### src/rtl/mult_sequencer.sv
// mult_sequencer: collects two signed decimal operands from keys, launches one multiply and selects the display value
module mult_sequencer #(
    parameter int N       = 8,
    parameter int DIGITS  = 3,
    parameter int TIMEOUT = 64
) (
    input  logic           clk,
    input  logic           reset,
    input  logic           key_valid,
    input  logic [3:0]     key_code,
    input  logic           mult_ready,
    input  logic [2*N-1:0] mult_result,
    output logic [N-1:0]   num_1,
    output logic [N-1:0]   num_2,
    output logic           mult_valid,
    output logic [2*N-1:0] disp_value,
    output logic [1:0]     disp_sel,
    output logic           busy,
    output logic           entry_err
);
    localparam int DW = $clog2(DIGITS + 1);
    localparam int TW = $clog2(TIMEOUT);
    localparam logic [N+3:0] MAX_POS = (N+4)'(2**(N-1) - 1);
    localparam logic [N-1:0] MAG_MIN_NEG = {1'b1, {(N-1){1'b0}}};

    typedef enum logic [2:0] {ENTER_A, ENTER_B, START, WAIT_MULT, SHOW} state_t;

    state_t         state_q, state_d;
    logic [N-1:0]   mag_q, mag_d;
    logic           neg_q, neg_d;
    logic [DW-1:0]  cnt_q, cnt_d;
    logic [TW-1:0]  tmo_q, tmo_d;
    logic [N-1:0]   num_1_q, num_1_d, num_2_q, num_2_d;
    logic [2*N-1:0] result_q, result_d;
    logic           mult_valid_q, mult_valid_d, busy_q, busy_d, entry_err_q, entry_err_d;
    logic [2*N-1:0] disp_value_q, disp_value_d;
    logic [1:0]     disp_sel_q, disp_sel_d;
    logic [N+3:0]   new_mag, limit;
    logic [N-1:0]   entry_val;
    logic [2*N-1:0] live_ext;
    logic           is_digit, is_sign, is_enter, is_clear;

    assign is_digit = key_valid && key_code <= 4'd9;
    assign is_sign  = key_valid && key_code == 4'hA;
    assign is_enter = key_valid && key_code == 4'hB;
    assign is_clear = key_valid && key_code == 4'hC;

    // Key handling, multiplier handshake and timeout sequencing
    always_comb begin
        state_d     = state_q;
        mag_d       = mag_q;
        neg_d       = neg_q;
        cnt_d       = cnt_q;
        tmo_d       = '0;
        num_1_d     = num_1_q;
        num_2_d     = num_2_q;
        result_d    = result_q;
        entry_err_d = 1'b0;
        new_mag     = (N+4)'(mag_q) * (N+4)'(10) + (N+4)'(key_code);
        limit       = MAX_POS + (N+4)'(neg_q);
        entry_val   = neg_q ? -mag_q : mag_q;
        case (state_q)
            ENTER_A, ENTER_B: begin
                if (is_digit) begin
                    if (cnt_q < DW'(DIGITS) && new_mag <= limit) begin
                        mag_d = new_mag[N-1:0];
                        cnt_d = cnt_q + 1'b1;
                    end else begin
                        entry_err_d = 1'b1;
                    end
                end else if (is_sign) begin
                    if (!(neg_q && mag_q == MAG_MIN_NEG)) neg_d = !neg_q;
                end else if (is_enter) begin
                    if (state_q == ENTER_A) num_1_d = entry_val;
                    else num_2_d = entry_val;
                    mag_d   = '0;
                    neg_d   = 1'b0;
                    cnt_d   = '0;
                    state_d = state_q == ENTER_A ? ENTER_B : START;
                end else if (is_clear) begin
                    mag_d   = '0;
                    neg_d   = 1'b0;
                    cnt_d   = '0;
                    num_1_d = '0;
                    state_d = ENTER_A;
                end
            end
            START: state_d = WAIT_MULT;
            WAIT_MULT: begin
                if (mult_ready) begin
                    result_d = mult_result;
                    state_d  = SHOW;
                end else if (tmo_q == TW'(TIMEOUT - 1)) begin
                    entry_err_d = 1'b1;
                    state_d     = ENTER_A;
                end else begin
                    tmo_d = tmo_q + 1'b1;
                end
            end
            SHOW: begin
                if (is_digit) begin
                    mag_d   = N'(key_code);
                    neg_d   = 1'b0;
                    cnt_d   = DW'(1);
                    state_d = ENTER_A;
                end else if (is_clear) begin
                    state_d = ENTER_A;
                end
            end
            default: state_d = ENTER_A;
        endcase
    end

    // Registered outputs derived from the next state so a key shows up one cycle later
    always_comb begin
        live_ext     = {{N{1'b0}}, mag_d};
        mult_valid_d = state_d == START;
        busy_d       = state_d == START || state_d == WAIT_MULT;
        disp_sel_d   = state_d == ENTER_A ? 2'd0 : state_d == SHOW ? 2'd2 : 2'd1;
        disp_value_d = (state_d == ENTER_A || state_d == ENTER_B) ? (neg_d ? -live_ext : live_ext) :
                       state_d == SHOW ? result_d : {{N{num_2_d[N-1]}}, num_2_d};
    end

    // State and output registers with synchronous reset
    always_ff @(posedge clk) begin
        if (reset) begin
            state_q      <= ENTER_A;
            mag_q        <= '0;
            neg_q        <= 1'b0;
            cnt_q        <= '0;
            tmo_q        <= '0;
            num_1_q      <= '0;
            num_2_q      <= '0;
            result_q     <= '0;
            mult_valid_q <= 1'b0;
            busy_q       <= 1'b0;
            entry_err_q  <= 1'b0;
            disp_value_q <= '0;
            disp_sel_q   <= 2'd0;
        end else begin
            state_q      <= state_d;
            mag_q        <= mag_d;
            neg_q        <= neg_d;
            cnt_q        <= cnt_d;
            tmo_q        <= tmo_d;
            num_1_q      <= num_1_d;
            num_2_q      <= num_2_d;
            result_q     <= result_d;
            mult_valid_q <= mult_valid_d;
            busy_q       <= busy_d;
            entry_err_q  <= entry_err_d;
            disp_value_q <= disp_value_d;
            disp_sel_q   <= disp_sel_d;
        end
    end

    assign num_1      = num_1_q;
    assign num_2      = num_2_q;
    assign mult_valid = mult_valid_q;
    assign busy       = busy_q;
    assign entry_err  = entry_err_q;
    assign disp_value = disp_value_q;
    assign disp_sel   = disp_sel_q;
endmodule

### config.mk
export PLATFORM = ihp-sg13g2
export DESIGN_NAME = mult_sequencer
export DESIGN_NICKNAME = d
export VERILOG_FILES = /design/src/rtl/mult_sequencer.sv
export SDC_FILE = /design/constraint.sdc
export NUM_CORES = 1
export LEC_CHECK = 0
export BUFFER_PORTS_ARGS = -buffer_cell sg13g2_buf_2
export CAP_MARGIN = 20
export CORE_MARGIN = 17
export CORE_UTILIZATION = 55
export CTS_BUF_LIST = sg13g2_buf_2
export DETAILED_ROUTE_END_ITERATION = 7
export MAX_ROUTING_LAYER = Metal4
export PLACE_DENSITY = 0.77
export SYNTH_ARGS = -nofsm -noshare
export SYNTH_HDL_FRONTEND = slang
export SYNTH_SLANG_ARGS = --single-unit
export TNS_END_PERCENT = 30
### constraint.sdc
create_clock -name clk -period 4.6 [get_ports clk]
set_input_delay 0 -clock clk [delete_from_list [all_inputs] [get_ports clk]]
set_output_delay 0 -clock clk [all_outputs]
set_load 0.005 [all_outputs]
### ihp-sg13g2_excerpts/config.mk
# From ihp-sg13g2/config.mk (excerpt)
# A value set with ?= is a default, which the design's own settings replace.
export DONT_USE_CELLS += \
sg13g2_lgcp_1 \
sg13g2_sighold \
sg13g2_slgcp_1 \
sg13g2_dfrbp_2
export IO_PLACER_V ?= Metal2
export IO_PLACER_H ?= Metal3
export MIN_ROUTING_LAYER    ?= Metal2
export MAX_ROUTING_LAYER    ?= Metal5
### ihp-sg13g2_excerpts/tech.lef
# From ihp-sg13g2/lef/sg13g2_tech.lef (excerpt)
LAYER Metal1
  TYPE ROUTING ;
  DIRECTION HORIZONTAL ;
  PITCH 0.42 ;
  WIDTH 0.16 ;
END Metal1
LAYER Metal2
  TYPE ROUTING ;
  DIRECTION VERTICAL ;
  PITCH 0.48 ;
  WIDTH 0.20 ;
END Metal2
LAYER Metal3
  TYPE ROUTING ;
  DIRECTION HORIZONTAL ;
  PITCH 0.42 ;
  WIDTH 0.20 ;
END Metal3
LAYER Metal4
  TYPE ROUTING ;
  DIRECTION VERTICAL ;
  PITCH 0.48 ;
  WIDTH 0.20 ;
END Metal4
LAYER Metal5
  TYPE ROUTING ;
  DIRECTION HORIZONTAL ;
  PITCH 0.42 ;
  WIDTH 0.20 ;
END Metal5
# From ihp-sg13g2/lef/sg13g2_stdcell.lef (excerpt)
SITE CoreSite
  CLASS CORE ;
  SIZE 0.48 BY 3.78 ;
END CoreSite
### ihp-sg13g2_excerpts/setRC.tcl
# From ihp-sg13g2/setRC.tcl (excerpt)
# kohm/um and pF/um, for estimates until the routed wires are extracted.
set_layer_rc -layer Metal2 -resistance 2.53519E-03 -capacitance 1.69121E-04
set_layer_rc -layer Metal3 -resistance 1.54329E-03 -capacitance 1.82832E-04
set_layer_rc -layer Metal4 -resistance 6.31424E-04 -capacitance 1.66454E-04
set_layer_rc -layer Metal5 -resistance 6.84051E-04 -capacitance 8.57431E-05
set_wire_rc -signal -resistance 2.07259E-03 -capacitance 1.73072E-04
set_wire_rc -clock -resistance 2.48603E-03 -capacitance 1.44812E-04
### ihp-sg13g2_excerpts/cells.lib
/* Excerpt of the cell library that the flow read, with its values unchanged. It holds, for a
   selection of cell families, the type with the most total area after synthesis (run 1). Some cells
   of the worst setup path after layout (run 1) are included. Some of that path's arcs have their
   delay table, in full. Of an arc's conditions, only those that set its delay on the path are kept.
   Further tables are examples, with their first few index points only. Other cells, attributes and
   tables are omitted. */
/* ihp-sg13g2/lib/sg13g2_stdcell_typ_1p20V_25C.lib */
library (sg13g2_stdcell_typ_1p20V_25C) {
  delay_model : table_lookup;
  capacitive_load_unit (1,pf);
  leakage_power_unit : "1pW";
  time_unit : "1ns";
  voltage_unit : "1V";
  input_threshold_pct_fall : 50;
  input_threshold_pct_rise : 50;
  nom_temperature : 25;
  nom_voltage : 1.2;
  output_threshold_pct_fall : 50;
  output_threshold_pct_rise : 50;
  slew_lower_threshold_pct_fall : 20;
  slew_lower_threshold_pct_rise : 20;
  slew_upper_threshold_pct_fall : 80;
  slew_upper_threshold_pct_rise : 80;
  operating_conditions (sg13g2_stdcell_typ_1p20V_25C) {
    process : 1;
    temperature : 25;
    voltage : 1.2;
  }
  power_lut_template (POWER_7x7ds1) {
    variable_1 : input_transition_time;
    variable_2 : total_output_net_capacitance;
  }
  lu_table_template (TIMING_DELAY_7x7ds1) {
    variable_1 : input_net_transition;
    variable_2 : total_output_net_capacitance;
  }
  power_lut_template (passive_POWER_7x1ds1) {
    variable_1 : input_transition_time;
  }
  cell (sg13g2_a21oi_1) {
    area : 9.072;
    cell_leakage_power : 114.477;
    pin (Y) {
      direction : "output";
      function : "!((A1*A2)+B1)";
    }
    pin (A1) {
      direction : "input";
      capacitance : 0.00301392;
    }
    pin (A2) {
      direction : "input";
      capacitance : 0.00304949;
    }
    pin (B1) {
      direction : "input";
      capacitance : 0.00287829;
    }
  }
  cell (sg13g2_buf_1) {
    area : 7.2576;
    pin (X) {
      direction : "output";
      function : "A";
      timing () {
        related_pin : "A";
        timing_sense : positive_unate;
        timing_type : combinational;
        cell_rise (TIMING_DELAY_7x7ds1) {
          index_1 ("0.0186, 0.0966, 0.174, 0.3294, 0.6408, 1.263, 2.5074");
          index_2 ("0.001, 0.0234, 0.039, 0.0648, 0.108, 0.18, 0.3");
          values ( \
            "0.0497009, 0.115315, 0.158891, 0.230819, 0.350969, 0.551218, 0.884669", \
            "0.0829743, 0.149228, 0.192875, 0.26469, 0.385024, 0.585176, 0.91895", \
            "0.103788, 0.170779, 0.214343, 0.286279, 0.406452, 0.606907, 0.940268", \
            "0.132908, 0.202704, 0.246186, 0.317797, 0.437829, 0.63809, 0.971759", \
            "0.172056, 0.249008, 0.292117, 0.363637, 0.483223, 0.683356, 1.01661", \
            "0.224761, 0.315172, 0.358203, 0.429152, 0.5489, 0.747993, 1.08054", \
            "0.295565, 0.406667, 0.45348, 0.525325, 0.64542, 0.845755, 1.1786" \
          );
        }
      }
    }
    pin (A) {
      direction : "input";
      capacitance : 0.00226339;
    }
  }
  cell (sg13g2_dfrbpq_1) {
    area : 48.9888;
    cell_leakage_power : 510.516;
    pin (Q) {
      direction : "output";
      function : "IQ";
    }
    pin (CLK) {
      direction : "input";
      capacitance : 0.00276968;
      internal_power () {
        rise_power (passive_POWER_7x1ds1) {
          index_1 ("0.0186, 0.0966");
          values ( \
            "0.0110468, 0.0106605" \
          );
        }
      }
    }
    pin (D) {
      direction : "input";
      capacitance : 0.00141962;
    }
    pin (RESET_B) {
      direction : "input";
      capacitance : 0.00508666;
    }
    ff (IQ,IQN) {
      clear : "RESET_B'";
      clocked_on : "CLK";
      next_state : "D";
    }
  }
  cell (sg13g2_mux2_1) {
    area : 18.144;
    pin (X) {
      direction : "output";
      function : "(!S*A0)+(S*A1)";
      timing () {
        related_pin : "S";
        timing_sense : negative_unate;
        timing_type : combinational;
        when : "(A0 * !A1)";
        cell_fall (TIMING_DELAY_7x7ds1) {
          index_1 ("0.0186, 0.0966, 0.174, 0.3294, 0.6408, 1.263, 2.5074");
          index_2 ("0.001, 0.0234, 0.039, 0.0648, 0.108, 0.18, 0.3");
          values ( \
            "0.138607, 0.204684, 0.240811, 0.299048, 0.395457, 0.555442, 0.821987", \
            "0.171992, 0.237997, 0.274246, 0.332492, 0.428918, 0.58914, 0.855724", \
            "0.193266, 0.259153, 0.295551, 0.353757, 0.450214, 0.610351, 0.876965", \
            "0.223782, 0.289763, 0.326061, 0.384371, 0.480781, 0.640974, 0.90745", \
            "0.268417, 0.334422, 0.370815, 0.429111, 0.525507, 0.685743, 0.952196", \
            "0.330238, 0.396961, 0.433315, 0.491585, 0.588106, 0.748273, 1.01484", \
            "0.412935, 0.481315, 0.517845, 0.576458, 0.672935, 0.833431, 1.0999" \
          );
        }
      }
    }
    pin (A0) {
      direction : "input";
      capacitance : 0.00278055;
    }
    pin (A1) {
      direction : "input";
      capacitance : 0.00288461;
    }
    pin (S) {
      direction : "input";
      capacitance : 0.00505031;
    }
  }
  cell (sg13g2_nand2_1) {
    area : 7.2576;
    cell_leakage_power : 81.2456;
    pin (Y) {
      direction : "output";
      function : "!(A*B)";
      timing () {
        related_pin : "B";
        timing_sense : negative_unate;
        timing_type : combinational;
        cell_fall (TIMING_DELAY_7x7ds1) {
          index_1 ("0.0186, 0.0966, 0.174, 0.3294, 0.6408, 1.263, 2.5074");
          index_2 ("0.001, 0.0234, 0.039, 0.0648, 0.108, 0.18, 0.3");
          values ( \
            "0.0350609, 0.128175, 0.191859, 0.297118, 0.473446, 0.766725, 1.25585", \
            "0.0596944, 0.16506, 0.229528, 0.335047, 0.5114, 0.805367, 1.2942", \
            "0.0739712, 0.196359, 0.264002, 0.370969, 0.547623, 0.84148, 1.33094", \
            "0.0923331, 0.247586, 0.323694, 0.43819, 0.618674, 0.913244, 1.40263", \
            "0.116725, 0.327295, 0.421046, 0.55329, 0.750662, 1.05624, 1.54838", \
            "0.151386, 0.445147, 0.56843, 0.735453, 0.970356, 1.31214, 1.83084", \
            "0.202186, 0.606791, 0.781096, 1.00635, 1.30755, 1.72415, 2.31785" \
          );
        }
      }
      internal_power () {
        related_pin : "B";
        rise_power (POWER_7x7ds1) {
          index_1 ("0.0186, 0.0966");
          index_2 ("0.001, 0.0234");
          values ( \
            "0.00191815, 0.00206323", \
            "0.00176814, 0.00192937" \
          );
        }
      }
    }
    pin (A) {
      direction : "input";
      capacitance : 0.00288593;
    }
    pin (B) {
      direction : "input";
      capacitance : 0.00297812;
    }
  }
}
The excerpt's cells in the synthesized netlist (run 1):

Instances and area
* dfrbpq_1: count 72, area 3527.2 sq um
* nand2_1: count 78, area 566.1 sq um
* a21oi_1: count 48, area 435.5 sq um
* mux2_1: count 14, area 254.0 sq um
* buf_1: count 33, area 239.5 sq um
* other types (28): count 319, area 3260.0 sq um
* all cells: count 564, area 8282.2 sq um

Slew, load and delay along the final worst setup path (run 1):

Extracted parasitics: loads include the wires, and delays are computed at the effective capacitance, not at the whole load.

* path type: reg2reg
* clock arrival at the launching flip-flop: 0.3233 ns

Arcs
* dfrbpq_1: timing arc CLK to Q, edges rise to rise, input wire delay 0.0000 ns, input transition 0.0655 ns, fanout 6, load 0.0218 pF, arc delay 0.2396 ns, arrival at the output 0.5630 ns
* buf_1: timing arc A to X, edges rise to rise, input wire delay 0.0001 ns, input transition 0.0955 ns, fanout 6, load 0.0239 pF, arc delay 0.1500 ns, arrival at the output 0.7131 ns
* buf_1: timing arc A to X, edges rise to rise, input wire delay 0.0002 ns, input transition 0.1039 ns, fanout 8, load 0.0418 pF, arc delay 0.2022 ns, arrival at the output 0.9156 ns
* or2_1: timing arc B to X, edges rise to rise, input wire delay 0.0001 ns, input transition 0.1752 ns, fanout 2, load 0.0111 pF, arc delay 0.1382 ns, arrival at the output 1.0539 ns
* o21ai_1: timing arc B1 to Y, edges rise to fall, input wire delay 0.0001 ns, input transition 0.0569 ns, fanout 1, load 0.0055 pF, arc delay 0.0617 ns, arrival at the output 1.1157 ns
* a221oi_1: timing arc B1 to Y, edges fall to rise, input wire delay 0.0001 ns, input transition 0.0689 ns, fanout 4, load 0.0221 pF, arc delay 0.3038 ns, arrival at the output 1.4196 ns
* nand2_1: timing arc B to Y, edges rise to fall, input wire delay 0.0003 ns, input transition 0.3306 ns, fanout 2, load 0.0083 pF, arc delay 0.1430 ns, arrival at the output 1.5628 ns
* a221oi_1: timing arc B2 to Y, edges fall to rise, input wire delay 0.0001 ns, input transition 0.0942 ns, fanout 3, load 0.0136 pF, arc delay 0.2483 ns, arrival at the output 1.8112 ns
* nor2_1: timing arc A to Y, edges rise to fall, input wire delay 0.0002 ns, input transition 0.2294 ns, fanout 2, load 0.0113 pF, arc delay 0.1214 ns, arrival at the output 1.9327 ns
* a221oi_1: timing arc A2 to Y, edges fall to rise, input wire delay 0.0000 ns, input transition 0.0825 ns, fanout 8, load 0.0377 pF, arc delay 0.4693 ns, arrival at the output 2.4021 ns
* and4_1: timing arc A to X, edges rise to rise, input wire delay 0.0008 ns, input transition 0.5176 ns, fanout 4, load 0.0227 pF, arc delay 0.3248 ns, arrival at the output 2.7277 ns
* mux2_1: timing arc S to X, edges rise to fall, input wire delay 0.0003 ns, input transition 0.1206 ns, fanout 1, load 0.0072 pF, arc delay 0.1968 ns, arrival at the output 2.9248 ns
* nor4_1: timing arc C to Y, edges fall to rise, input wire delay 0.0001 ns, input transition 0.0464 ns, fanout 1, load 0.0036 pF, arc delay 0.1375 ns, arrival at the output 3.0624 ns

* arrival: 3.0624 ns
* data required time: 4.7750 ns
* setup slack: 1.7126 ns

==> metrics.txt, run 1 <==
status finished with violations; failing checks fanout limit; Antenna Cells 0; post-layout util 0.677; crit-path max cell delay 0.47 ns; GRT Total Usage 0.136; Final period util 0.628; Max Cap Viol 0; Worst setup SP type register; Die Ht 157 um; worst-margin pin slew 0.637 ns; Hold Vio Cnt, Final 0; Layout Cells excl Fill 730; drt pass-1 iters 5; Final Critical Period 2.89 ns; Tapcells 0; Peak Freq 0.346 GHz; dominant cells by area after synthesis dfrbpq_1 (43%), nand2_1 (6.8%), nor2_1 (5.3%), a21oi_1 (5.3%), o21ai_1 (4.7%); CTS Root Cell buf_2; Ys Warns 1; Via density 6.12; largest area contributor in the netlist dfrbpq_1; routability cong. 0.614; P&R area growth vs syn 17.2%; Hold Crit Class input port to register; antenna violations before repair 0; worst-case reg-to-reg path depth 12; DIE WIDTH 157 um; DP HPWL 13.2 mm; die footprint 24600 um2; placed insts 679; register bit total from synthesis 72; final setup violation count 0; Max-slew headroom 0.746; register area share after synthesis 0.426; vias in the first global route 4426; CTS Sinks 72; clk_skew 0.0139 ns; antenna-violating nets left 0; NumNets Final 748; Clock Pin Slew Worst Setup and Hold Paths 0.07 ns; post-CTS sizing 0; max-fanout violation count 1; Max Slew Vio Count 0; Hold Path Depth 5; Yosys cell types 33; CP delay by family, top compound AO/OA/AOI/OAI gates; Mean Syn Cell Area 14.7 um2; Clock Latency Late Sink 0.33 ns; register area 3530 um2; CP max FO 8; Buf/Inv on CP 2; # DRC 0; final WL 17.5 mm; Initial Utilization 0.577; area share of the largest cell type after synthesis 0.426; WS Path Type register to register; unrepaired setup endpoints after global routing false; post-route setup TNS 0 ns; maximum clock insertion buffer count 2; postcts setup bufs 0; leakage 335 nW; total grt overflow 0; fraction of layout cells with a size suffix above 1 0.108; multi-input logic area 4130 um2; first-pass GRT wire length 27.8 mm; worst r2r dst disp_value[6]; synthesized cell area 8280 um2; iteration-0 DRC count of the detailed router 406; total CTS buffers 17; Pwr Density 132 nW/um2; I/O pins 61; Worst VDD drop 3430 uV; Setup crit end kind register; CP max-delay cell a221oi_1; # port buffers 60; Gate Count Post-Synth 564; FF-to-FF setup slack 1.71 ns; Hold Path Sink entry_err; Critical R2R Launch mag_q[1]; largest net degree at the start of global routing 17; hold path start key_valid; CP Data Arrival Time 3.06 ns; crit-path cells buf_1, buf_1, or2_1, o21ai_1, a221oi_1, nand2_1, a221oi_1, nor2_1, a221oi_1, and4_1, mux2_1, nor4_1; TritonCTS clock tree done; Core ar. 14300 um2; Crit path required time 4.78 ns; vias after detailed routing 4467; hold buffer count at CTS 26; Fillers 732; H-Tree Level Count 4; Rows 31; cell mode on critical path a221oi_1; drt wl/cell 24.0 um
layer usage:
metal | part of all wire | track usage | wire (um) | up-vias
Metal1 | - | - | - | 2220
Metal2 | 0.52 | 0.251 | 9090 | 2061
Metal3 | 0.43 | 0.150 | 7570 | 186
Metal4 | 0.050 | 0.00221 | 874 | 0
Metal5 | 0 | - | 0 | -
power by group:
group | switching, mW | internal, mW | total [mW]
registers | 0.00847 | 0.863 | 0.871
logic | 0.113 | 0.0771 | 0.191
clock network | 0.146 | 0.0771 | 0.223
total | 0.268 | 1.02 | 1.29
layout by cell type (no fill, tap or decap):
cell type / instances
and3_1: 5
and2_1: 22
dlygate4sd3_1: 26
nor4_1: 11
or4_1: 1
or2_1: 10
nand4_1: 3
a221oi_1: 15
nor3_1: 7
a21oi_2: 1
inv_1: 25
o21ai_1: 43
mux2_1: 14
a21oi_1: 48
dfrbpq_1: 72
nand2b_1: 10
a22oi_1: 13
and4_1: 3
buf_2: 77
xor2_1: 8
xnor2_1: 19
nand3_1: 14
tiehi: 72
or3_1: 2
a21o_1: 20
nor2_1: 60
buf_1: 37
nor4_2: 1
nand3b_1: 6
nand2_1: 78
nor2b_1: 7
kinds of logic (layout without fill, tap and decap cells):
logic type,Yosys count,count (layout),share of synthesized area
AND/OR/NAND/NOR,240,240,0.246
flip-flops,72,72,0.426
AO/OA/AOI/OAI,140,140,0.175
multiplexers,14,14,0.0307
buffers and inverters,70,165,0.0743
other,1,72,0.000876
XOR/XNOR,27,27,0.0473
worst max-delay path by stage:
stage	slack (ns)	endpoint	startpoint	cells after the start
after CTS	1.81	disp_value[6]	mag_q[1]	12
after detailed placement	1.86	disp_value[6]	mag_q[1]	12
final	1.71	disp_value[6]	mag_q[1]	12
after global placement	2.01	disp_value[6]	mag_q[1]	12
after global routing	1.51	disp_value[6]	mag_q[1]	12
after floorplan	2.49	disp_value[6]	mag_q[1]	15
synth_stat cells:
| master | count |
|---|---|
| buf_8 | 3 |
| buf_2 | 12 |
| a21o_1 | 20 |
| or3_1 | 2 |
| buf_1 | 33 |
| a21oi_1 | 48 |
| or4_1 | 1 |
| a22oi_1 | 13 |
| nor2b_1 | 7 |
| xnor2_1 | 19 |
| a221oi_1 | 15 |
| buf_4 | 4 |
| nand3_1 | 14 |
| nand2_1 | 78 |
| nand3b_1 | 6 |
| nand4_1 | 3 |
| and4_1 | 3 |
| nor3_1 | 7 |
| mux2_1 | 14 |
| inv_1 | 17 |
| nor4_2 | 1 |
| xor2_1 | 8 |
| nor4_1 | 11 |
| dfrbpq_1 | 72 |
| or2_1 | 10 |
| nand2b_1 | 10 |
| a21oi_2 | 1 |
| o21ai_1 | 43 |
| tiehi | 1 |
| and3_1 | 5 |
| buf_16 | 1 |
| nor2_1 | 60 |
| and2_1 | 22 |
worst register-to-register path, stage delays in order, from the launching register on:
cell and delay [ns]:
dfrbpq_1 0.24, buf_1 0.15, buf_1 0.20, or2_1 0.14
o21ai_1 0.06, a221oi_1 0.30, nand2_1 0.14, a221oi_1 0.25
nor2_1 0.12, a221oi_1 0.47, and4_1 0.33, mux2_1 0.20
nor4_1 0.14
per-stage QoR:
| step | cell area, um2 | hold slack [ns] | worst slack [ns] | total power, mW |
|---|---|---|---|---|
| global placement | 9090 | 0.184 | 2.01 | 1.06 |
| global route | 9710 | 0.0917 | 1.51 | 1.33 |
| floorplan | 8800 | 0.0645 | 2.49 | 1.03 |
| detailed placement | 9090 | 0.183 | 1.86 | 1.06 |
| finish | 9710 | 0.0843 | 1.71 | 1.29 |
| CTS | 9710 | 0.0558 | 1.81 | 1.28 |
registers in the layout, indices dropped and copies added (netlist names):
signal and flops:
busy 1, cnt_q 2, disp_sel 2, disp_value 16, entry_err 1, mag_q 8
mult_valid 1, neg_q 1, num_1 8, num_2 8, result_q 16, state_q 2
tmo_q 6
layout make-up:
class / instances / area share
Sequential cell: 72 / 0.363
Clock buffer: 17 / 0.0159
Clock inverter: 8 / 0.00448
Timing Repair Buffer: 123 / 0.127
Multi-Input combinational cell: 421 / 0.426
Inverter: 17 / 0.00953
Tie cell: 72 / 0.0538
(Power assumes the default switching activity.)
==> run 2: changes to the inputs <==
ABC_AREA = 1   (was not set)
CORE_UTILIZATION = 54   (was 55)
PLACE_DENSITY = 0.8   (was 0.77)
clock period = 2.6 ns   (was 4.6 ns; I/O delays follow)
==> metrics.txt, run 2 <==
status finished with violations; failing checks fanout limit; CTS Sinks 72 (unchanged); final setup violation count 0 (unchanged); antenna violations before repair 0 (unchanged); NumNets Final 767 (+2.5%); Ys Warns 1 (unchanged); post-layout util 0.674 (-0.00338); Max Slew Vio Count 0 (unchanged); most common cell after layout, fill and taps aside nand2_1; final WL 15.4 mm (-12%); P&R area growth vs syn 21.2%; most frequent cells in the layout nand2_1 (92), buf_2 (78), tiehi (72); most frequent cell after synthesis nand2_1; Final Critical Period 2.53 ns (-0.354 ns); area share of the largest cell type after synthesis 0.453 (+0.0274); register area share after synthesis 0.453 (+0.0274); Final WS setup 0.0666 ns (-1.65 ns); Hold Crit Class input port to register; iteration-0 DRC count of the detailed router 259 (-36%); CP max FO 8 (unchanged); WS Path Type register to register; CTS Root Cell buf_2; Rows 31 (unchanged); drt wl/cell 20.6 um (-14%); DIE WIDTH 154 um (-1.7%); DP HPWL 12.0 mm (-9.7%); Clock Latency Late Sink 0.34 ns (about the same); cell mode on critical path nand2_2; Die Ht 154 um (-1.7%); pre-CTS WS 0.0560 ns (-1.81 ns); I/O pins 61 (unchanged); Final period util 0.974 (+0.347); Initial Utilization 0.556 (-0.0218); Via density 5.40 (-12%); total grt overflow 0 (unchanged); # DRC 0 (unchanged); total CTS buffers 17 (unchanged); Crit path required time 2.82 ns (-1.96 ns); crit-path max cell delay 0.25 ns (-0.22 ns); leakage 330 nW (-1.2%); clk_skew 0.0148 ns (+0.000943 ns); die footprint 23700 um2 (-3.4%); largest net degree at the start of global routing 17 (unchanged); # port buffers 60 (unchanged); drt pass-1 iters 4 (-1); vias after detailed routing 4046 (-9.4%); Max Cap Viol 0 (unchanged); maximum clock insertion buffer count 2 (unchanged); CP Data Arrival Time 2.75 ns (-0.31 ns); H-Tree Level Count 4 (unchanged); Peak Freq 0.395 GHz (+14%); fraction of layout cells with a size suffix above 1 0.178 (+0.0694); GRT Total Usage 0.125 (-0.0107); Mean Syn Cell Area 13.9 um2 (-5.0%); routability cong. 0.644 (+4.8%); unrepaired setup endpoints after global routing true; Gate Count Post-Synth 558 (-1.1%); top post-synthesis cells by count nand2_1 (99), dfrbpq_1 (72), nor2_1 (71), o21ai_1 (56), inv_1 (50); register bit total from synthesis 72 (unchanged); Antenna Cells 0 (unchanged); dominant cells by area after synthesis dfrbpq_1 (45%), nand2_1 (9.2%), nor2_1 (6.6%), o21ai_1 (6.5%), a21oi_1 (3.8%); synthesized cell area 7780 um2 (-6.0%); crit-path cells nand2_2, o21ai_1, nand2_2, nand2_2, nand2_1, xnor2_1, nand2_2, inv_1, nand2_1, nand2_2, nand2_2, nor2_2, nand2_2, o21ai_1, nor2_1, nor2b_2, nand3_1, nor2b_2, nand3_1, o21ai_1, buf_4, a21oi_2; vias in the first global route 4069 (-8.1%); first-pass GRT wire length 24.8 mm (-11%); worst-margin pin slew 0.483 ns (-0.155 ns); Yosys cell types 31 (-6.1%); Hold Vio Cnt, Final 0 (unchanged); Clock Pin Slew Worst Setup and Hold Paths 0.07 ns (about the same); max-fanout violation count 1 (unchanged); Worst VDD drop 5630 uV (+64%); Core ar. 14000 um2 (-2.4%); antenna-violating nets left 0 (unchanged); Worst setup SP type register; Top FF cell, synth dfrbpq_1; Pwr Density 264 nW/um2 (+100%); Tapcells 0 (unchanged); Max-slew headroom 0.808 (+0.0616); TritonCTS clock tree done; CP max-delay cell dfrbpq_2; Setup crit end kind register; largest area contributor in the netlist dfrbpq_1
## run 2: area by class of cell
class / instances / area, um2
flip-flops and latches: 72 / 3540
repair buffers: 124 / 1180
multi-input cells: 405 / 3710
tie cells: 72 / 523
inverters: 51 / 285
fillers: 716 / 4570
clock buffers: 17 / 154
clock inverters: 8 / 43.5
## run 2: final timing paths
path / from / end / slack [ns] / depth (start not counted)
hold / removal: key_code[1] / mag_q[1] / 0.04 / 4
setup reg to reg: mag_q[0] / disp_value[15] / 0.07 / 22
hold reg to reg: tmo_q[0] / tmo_q[0] / 0.28 / 1
setup / recovery: mag_q[0] / disp_value[15] / 0.07 / 22
## run 2: repair_timing
item / CTS / global route
hold endpoints to repair: 20 / 0
setup endpoints to repair: 0 / 13
hold buffers: 18 / 0
setup buffers: 0 / 19
resized for setup: 0 / 20
## run 2: logic make-up after synthesis
group	synth area share
and+or+nand+nor	0.283
AOI/OAI and AO/OA	0.135
buffers and inverters	0.0751
DFF	0.453
xor gates and xnor gates	0.0504
muxes	0.00233
other	0.000933
## run 2: critical path, delay by kind of cell (launching register included)
family          cells  cell delay (ns)
simple gates       15             1.28
buf+inv             2             0.21
flops               1             0.25
compound gates      4             0.51
xor+xnor            1             0.14
## run 2: report_power, final
part           internal, mW  total (mW)  switching (mW)
Clock                 0.136       0.378           0.241
Combinational         0.214       0.521           0.308
Sequential             1.56        1.59          0.0310
Total                  1.91        2.49           0.580
## run 2: per-stage QoR
stage	setup TNS, ns	instance area (um2)	hold slack [ns]	std cells	power, mW
after detailed placement	0	8730	0.201	687	2.07
after CTS	0	9230	0.0161	730	2.45
after global placement	0	8730	0.199	687	2.05
final	0	9430	0.0370	749	2.49
after global routing	-1.11	9430	-0.000174	749	2.61
after floorplan	0	8300	0.150	629	1.97
## run 2: metal layers
metal	wire, um	vias to the layer above	track usage	share of wire
Metal1	-	2137	-	-
Metal2	8230	1777	0.228	0.53
Metal3	6540	132	0.142	0.42
Metal4	651	0	0.000385	0.042
Metal5	0	-	-	0
==> run 3: changes to the inputs <==
CORE_UTILIZATION = 53   (was 54)
CTS_BUF_LIST = not set   (was sg13g2_buf_2)
PLACE_DENSITY = 0.79   (was 0.8)
==> metrics.txt, run 3 (synthesis gave the netlist of run 2 again) <==
status finished with violations; Layout Cells excl Fill 752 (+0.40%); total grt overflow 0 (unchanged); worst-margin pin slew 0.458 ns (-0.0242 ns); Rows 31 (unchanged); routability cong. 0.628 (-2.4%); DP HPWL 12.1 mm (+0.94%); Final Critical Period 2.51 ns (-0.0254 ns); drt wl/cell 20.8 um (+0.94%); most frequent cells in the layout nand2_1 (96), tiehi (72), nor2_1 (69); CP Data Arrival Time 2.71 ns (-0.04 ns); Via density 5.44 (+0.63%); antenna-violating nets left 0 (unchanged); drt pass-1 iters 4 (unchanged); final WL 15.6 mm (+1.3%); leakage 330 nW (-0.20%); Crit path required time 2.81 ns (about the same); Clock Latency Late Sink 0.33 ns (about the same); # DRC 0 (unchanged); CTS Root Cell buf_4; placed insts 689 (+0.29%); Fillers 721 (+0.70%); TritonCTS clock tree done; Max Slew Vio Count 0 (unchanged); Worst setup SP type register; unrepaired setup endpoints after global routing true; Max Cap Viol 0 (unchanged); Core ar. 14100 um2 (+0.80%); total CTS buffers 17 (unchanged); Hold Crit Class input port to register; multi-input logic area 3680 um2 (-0.83%); max-fanout violation count 1 (unchanged); FF-to-FF setup slack 0.09 ns (+0.03 ns); most common cell after layout, fill and taps aside nand2_1; antenna violations before repair 0 (unchanged); Peak Freq 0.399 GHz (+1.0%); Die Ht 155 um (+0.73%); GRT Total Usage 0.124 (-0.00106); clk_skew 0.00618 ns (-0.00866 ns); final setup violation count 0 (unchanged); Final period util 0.965 (-0.00976); Hold Vio Cnt, Final 0 (unchanged); # port buffers 60 (unchanged); DIE WIDTH 155 um (+0.73%); largest net degree at the start of global routing 17 (unchanged); iteration-0 DRC count of the detailed router 284 (+9.7%); CTS Sinks 72 (unchanged); Setup crit end kind register; NumNets Final 770 (+0.39%); first-pass GRT wire length 24.9 mm (+0.64%); failing checks fanout limit; CP max FO 8 (unchanged); die footprint 24100 um2 (+1.5%); maximum clock insertion buffer count 2 (unchanged); Antenna Cells 0 (unchanged); Initial Utilization 0.551 (-0.00443); H-Tree Level Count 4 (unchanged); Worst VDD drop 3510 uV (-38%); WS Path Type register to register; Clock Pin Slew Worst Setup and Hold Paths 0.03 ns (-0.04 ns); Pwr Density 299 nW/um2 (+13%); P&R area growth vs syn 24.4%; fraction of layout cells with a size suffix above 1 0.168 (-0.0100); register area 3540 um2 (about the same); I/O pins 61 (unchanged); vias in the first global route 4075 (+0.15%); Max-slew headroom 0.817 (+0.00965); Total Power 2.89 mW (+16%); Tapcells 0 (unchanged); vias after detailed routing 4088 (+1.0%)
run 3: final cells by class:
type / instances / area share
multi-input combinational: 405 / 0.380
clock buffer: 17 / 0.0405
timing repair buffer: 127 / 0.126
tie: 72 / 0.0540
clock inverter: 8 / 0.00450
sequential: 72 / 0.366
inverter: 51 / 0.0289
run 3: worst paths after layout:
path / start / endpoint / depth (start not counted)
setup reg to reg: mag_q[3] / disp_value[11] / 23
hold / removal: key_code[1] / mag_q[1] / 4
hold reg to reg: tmo_q[0] / tmo_q[0] / 1
setup / recovery: mag_q[3] / disp_value[11] / 23
run 3: layer usage:
layer / GRT usage / wire length [um] / vias to the layer above
Metal1: - / - / 2138
Metal2: 0.232 / 8340 / 1794
Metal3: 0.134 / 6470 / 156
Metal4: 0.00341 / 817 / 0
Metal5: - / 0 / -
run 3: worst max-delay path: stages (launching register included):
cell      delay (ns)
dfrbpq_2        0.24
nor2_2          0.06
buf_1           0.08
nor2b_1         0.10
xor2_1          0.15
nor2_2          0.11
nand2b_2        0.07
nor2_2          0.07
nand2_2         0.08
nor3_1          0.15
nor2_1          0.08
nor2_2          0.07
nand2_2         0.11
nand2_2         0.07
nand2_2         0.06
nand2_2         0.04
nand2_2         0.06
nor2_2          0.07
nand3_1         0.13
nor2b_2         0.09
nand3_1         0.13
o21ai_1         0.14
buf_4           0.16
a21oi_2         0.06
run 3: what timing repair did:
action                                 CTS  global route
resized for setup                        0            12
hold buffers                            20             0
setup buffers                            0            18
endpoints found under the hold margin   25             0
setup endpoints to repair                0            12
run 3: metrics by stage:
| step | setup WS (ns) | instance area [um2] | utilization | hold WS, ns | TNS, ns |
|---|---|---|---|---|---|
| after floorplan | 0.427 | 8300 | - | 0.150 | 0 |
| after global placement | 0.176 | 8750 | 0.620 | 0.222 | 0 |
| after detailed placement | 0.0350 | 8750 | 0.620 | 0.224 | 0 |
| after CTS | 0.0230 | 9510 | 0.674 | 0.0179 | 0 |
| after global routing | -0.111 | 9680 | 0.686 | 0.0374 | -0.923 |
| final | 0.0919 | 9680 | 0.686 | 0.0318 | 0 |
run 3: where the power goes:
| group | internal [mW] | switching [mW] |
|---|---|---|
| sequential | 1.57 | 0.0302 |
| combinational | 0.213 | 0.302 |
| clock | 0.472 | 0.299 |
| total | 2.26 | 0.631 |
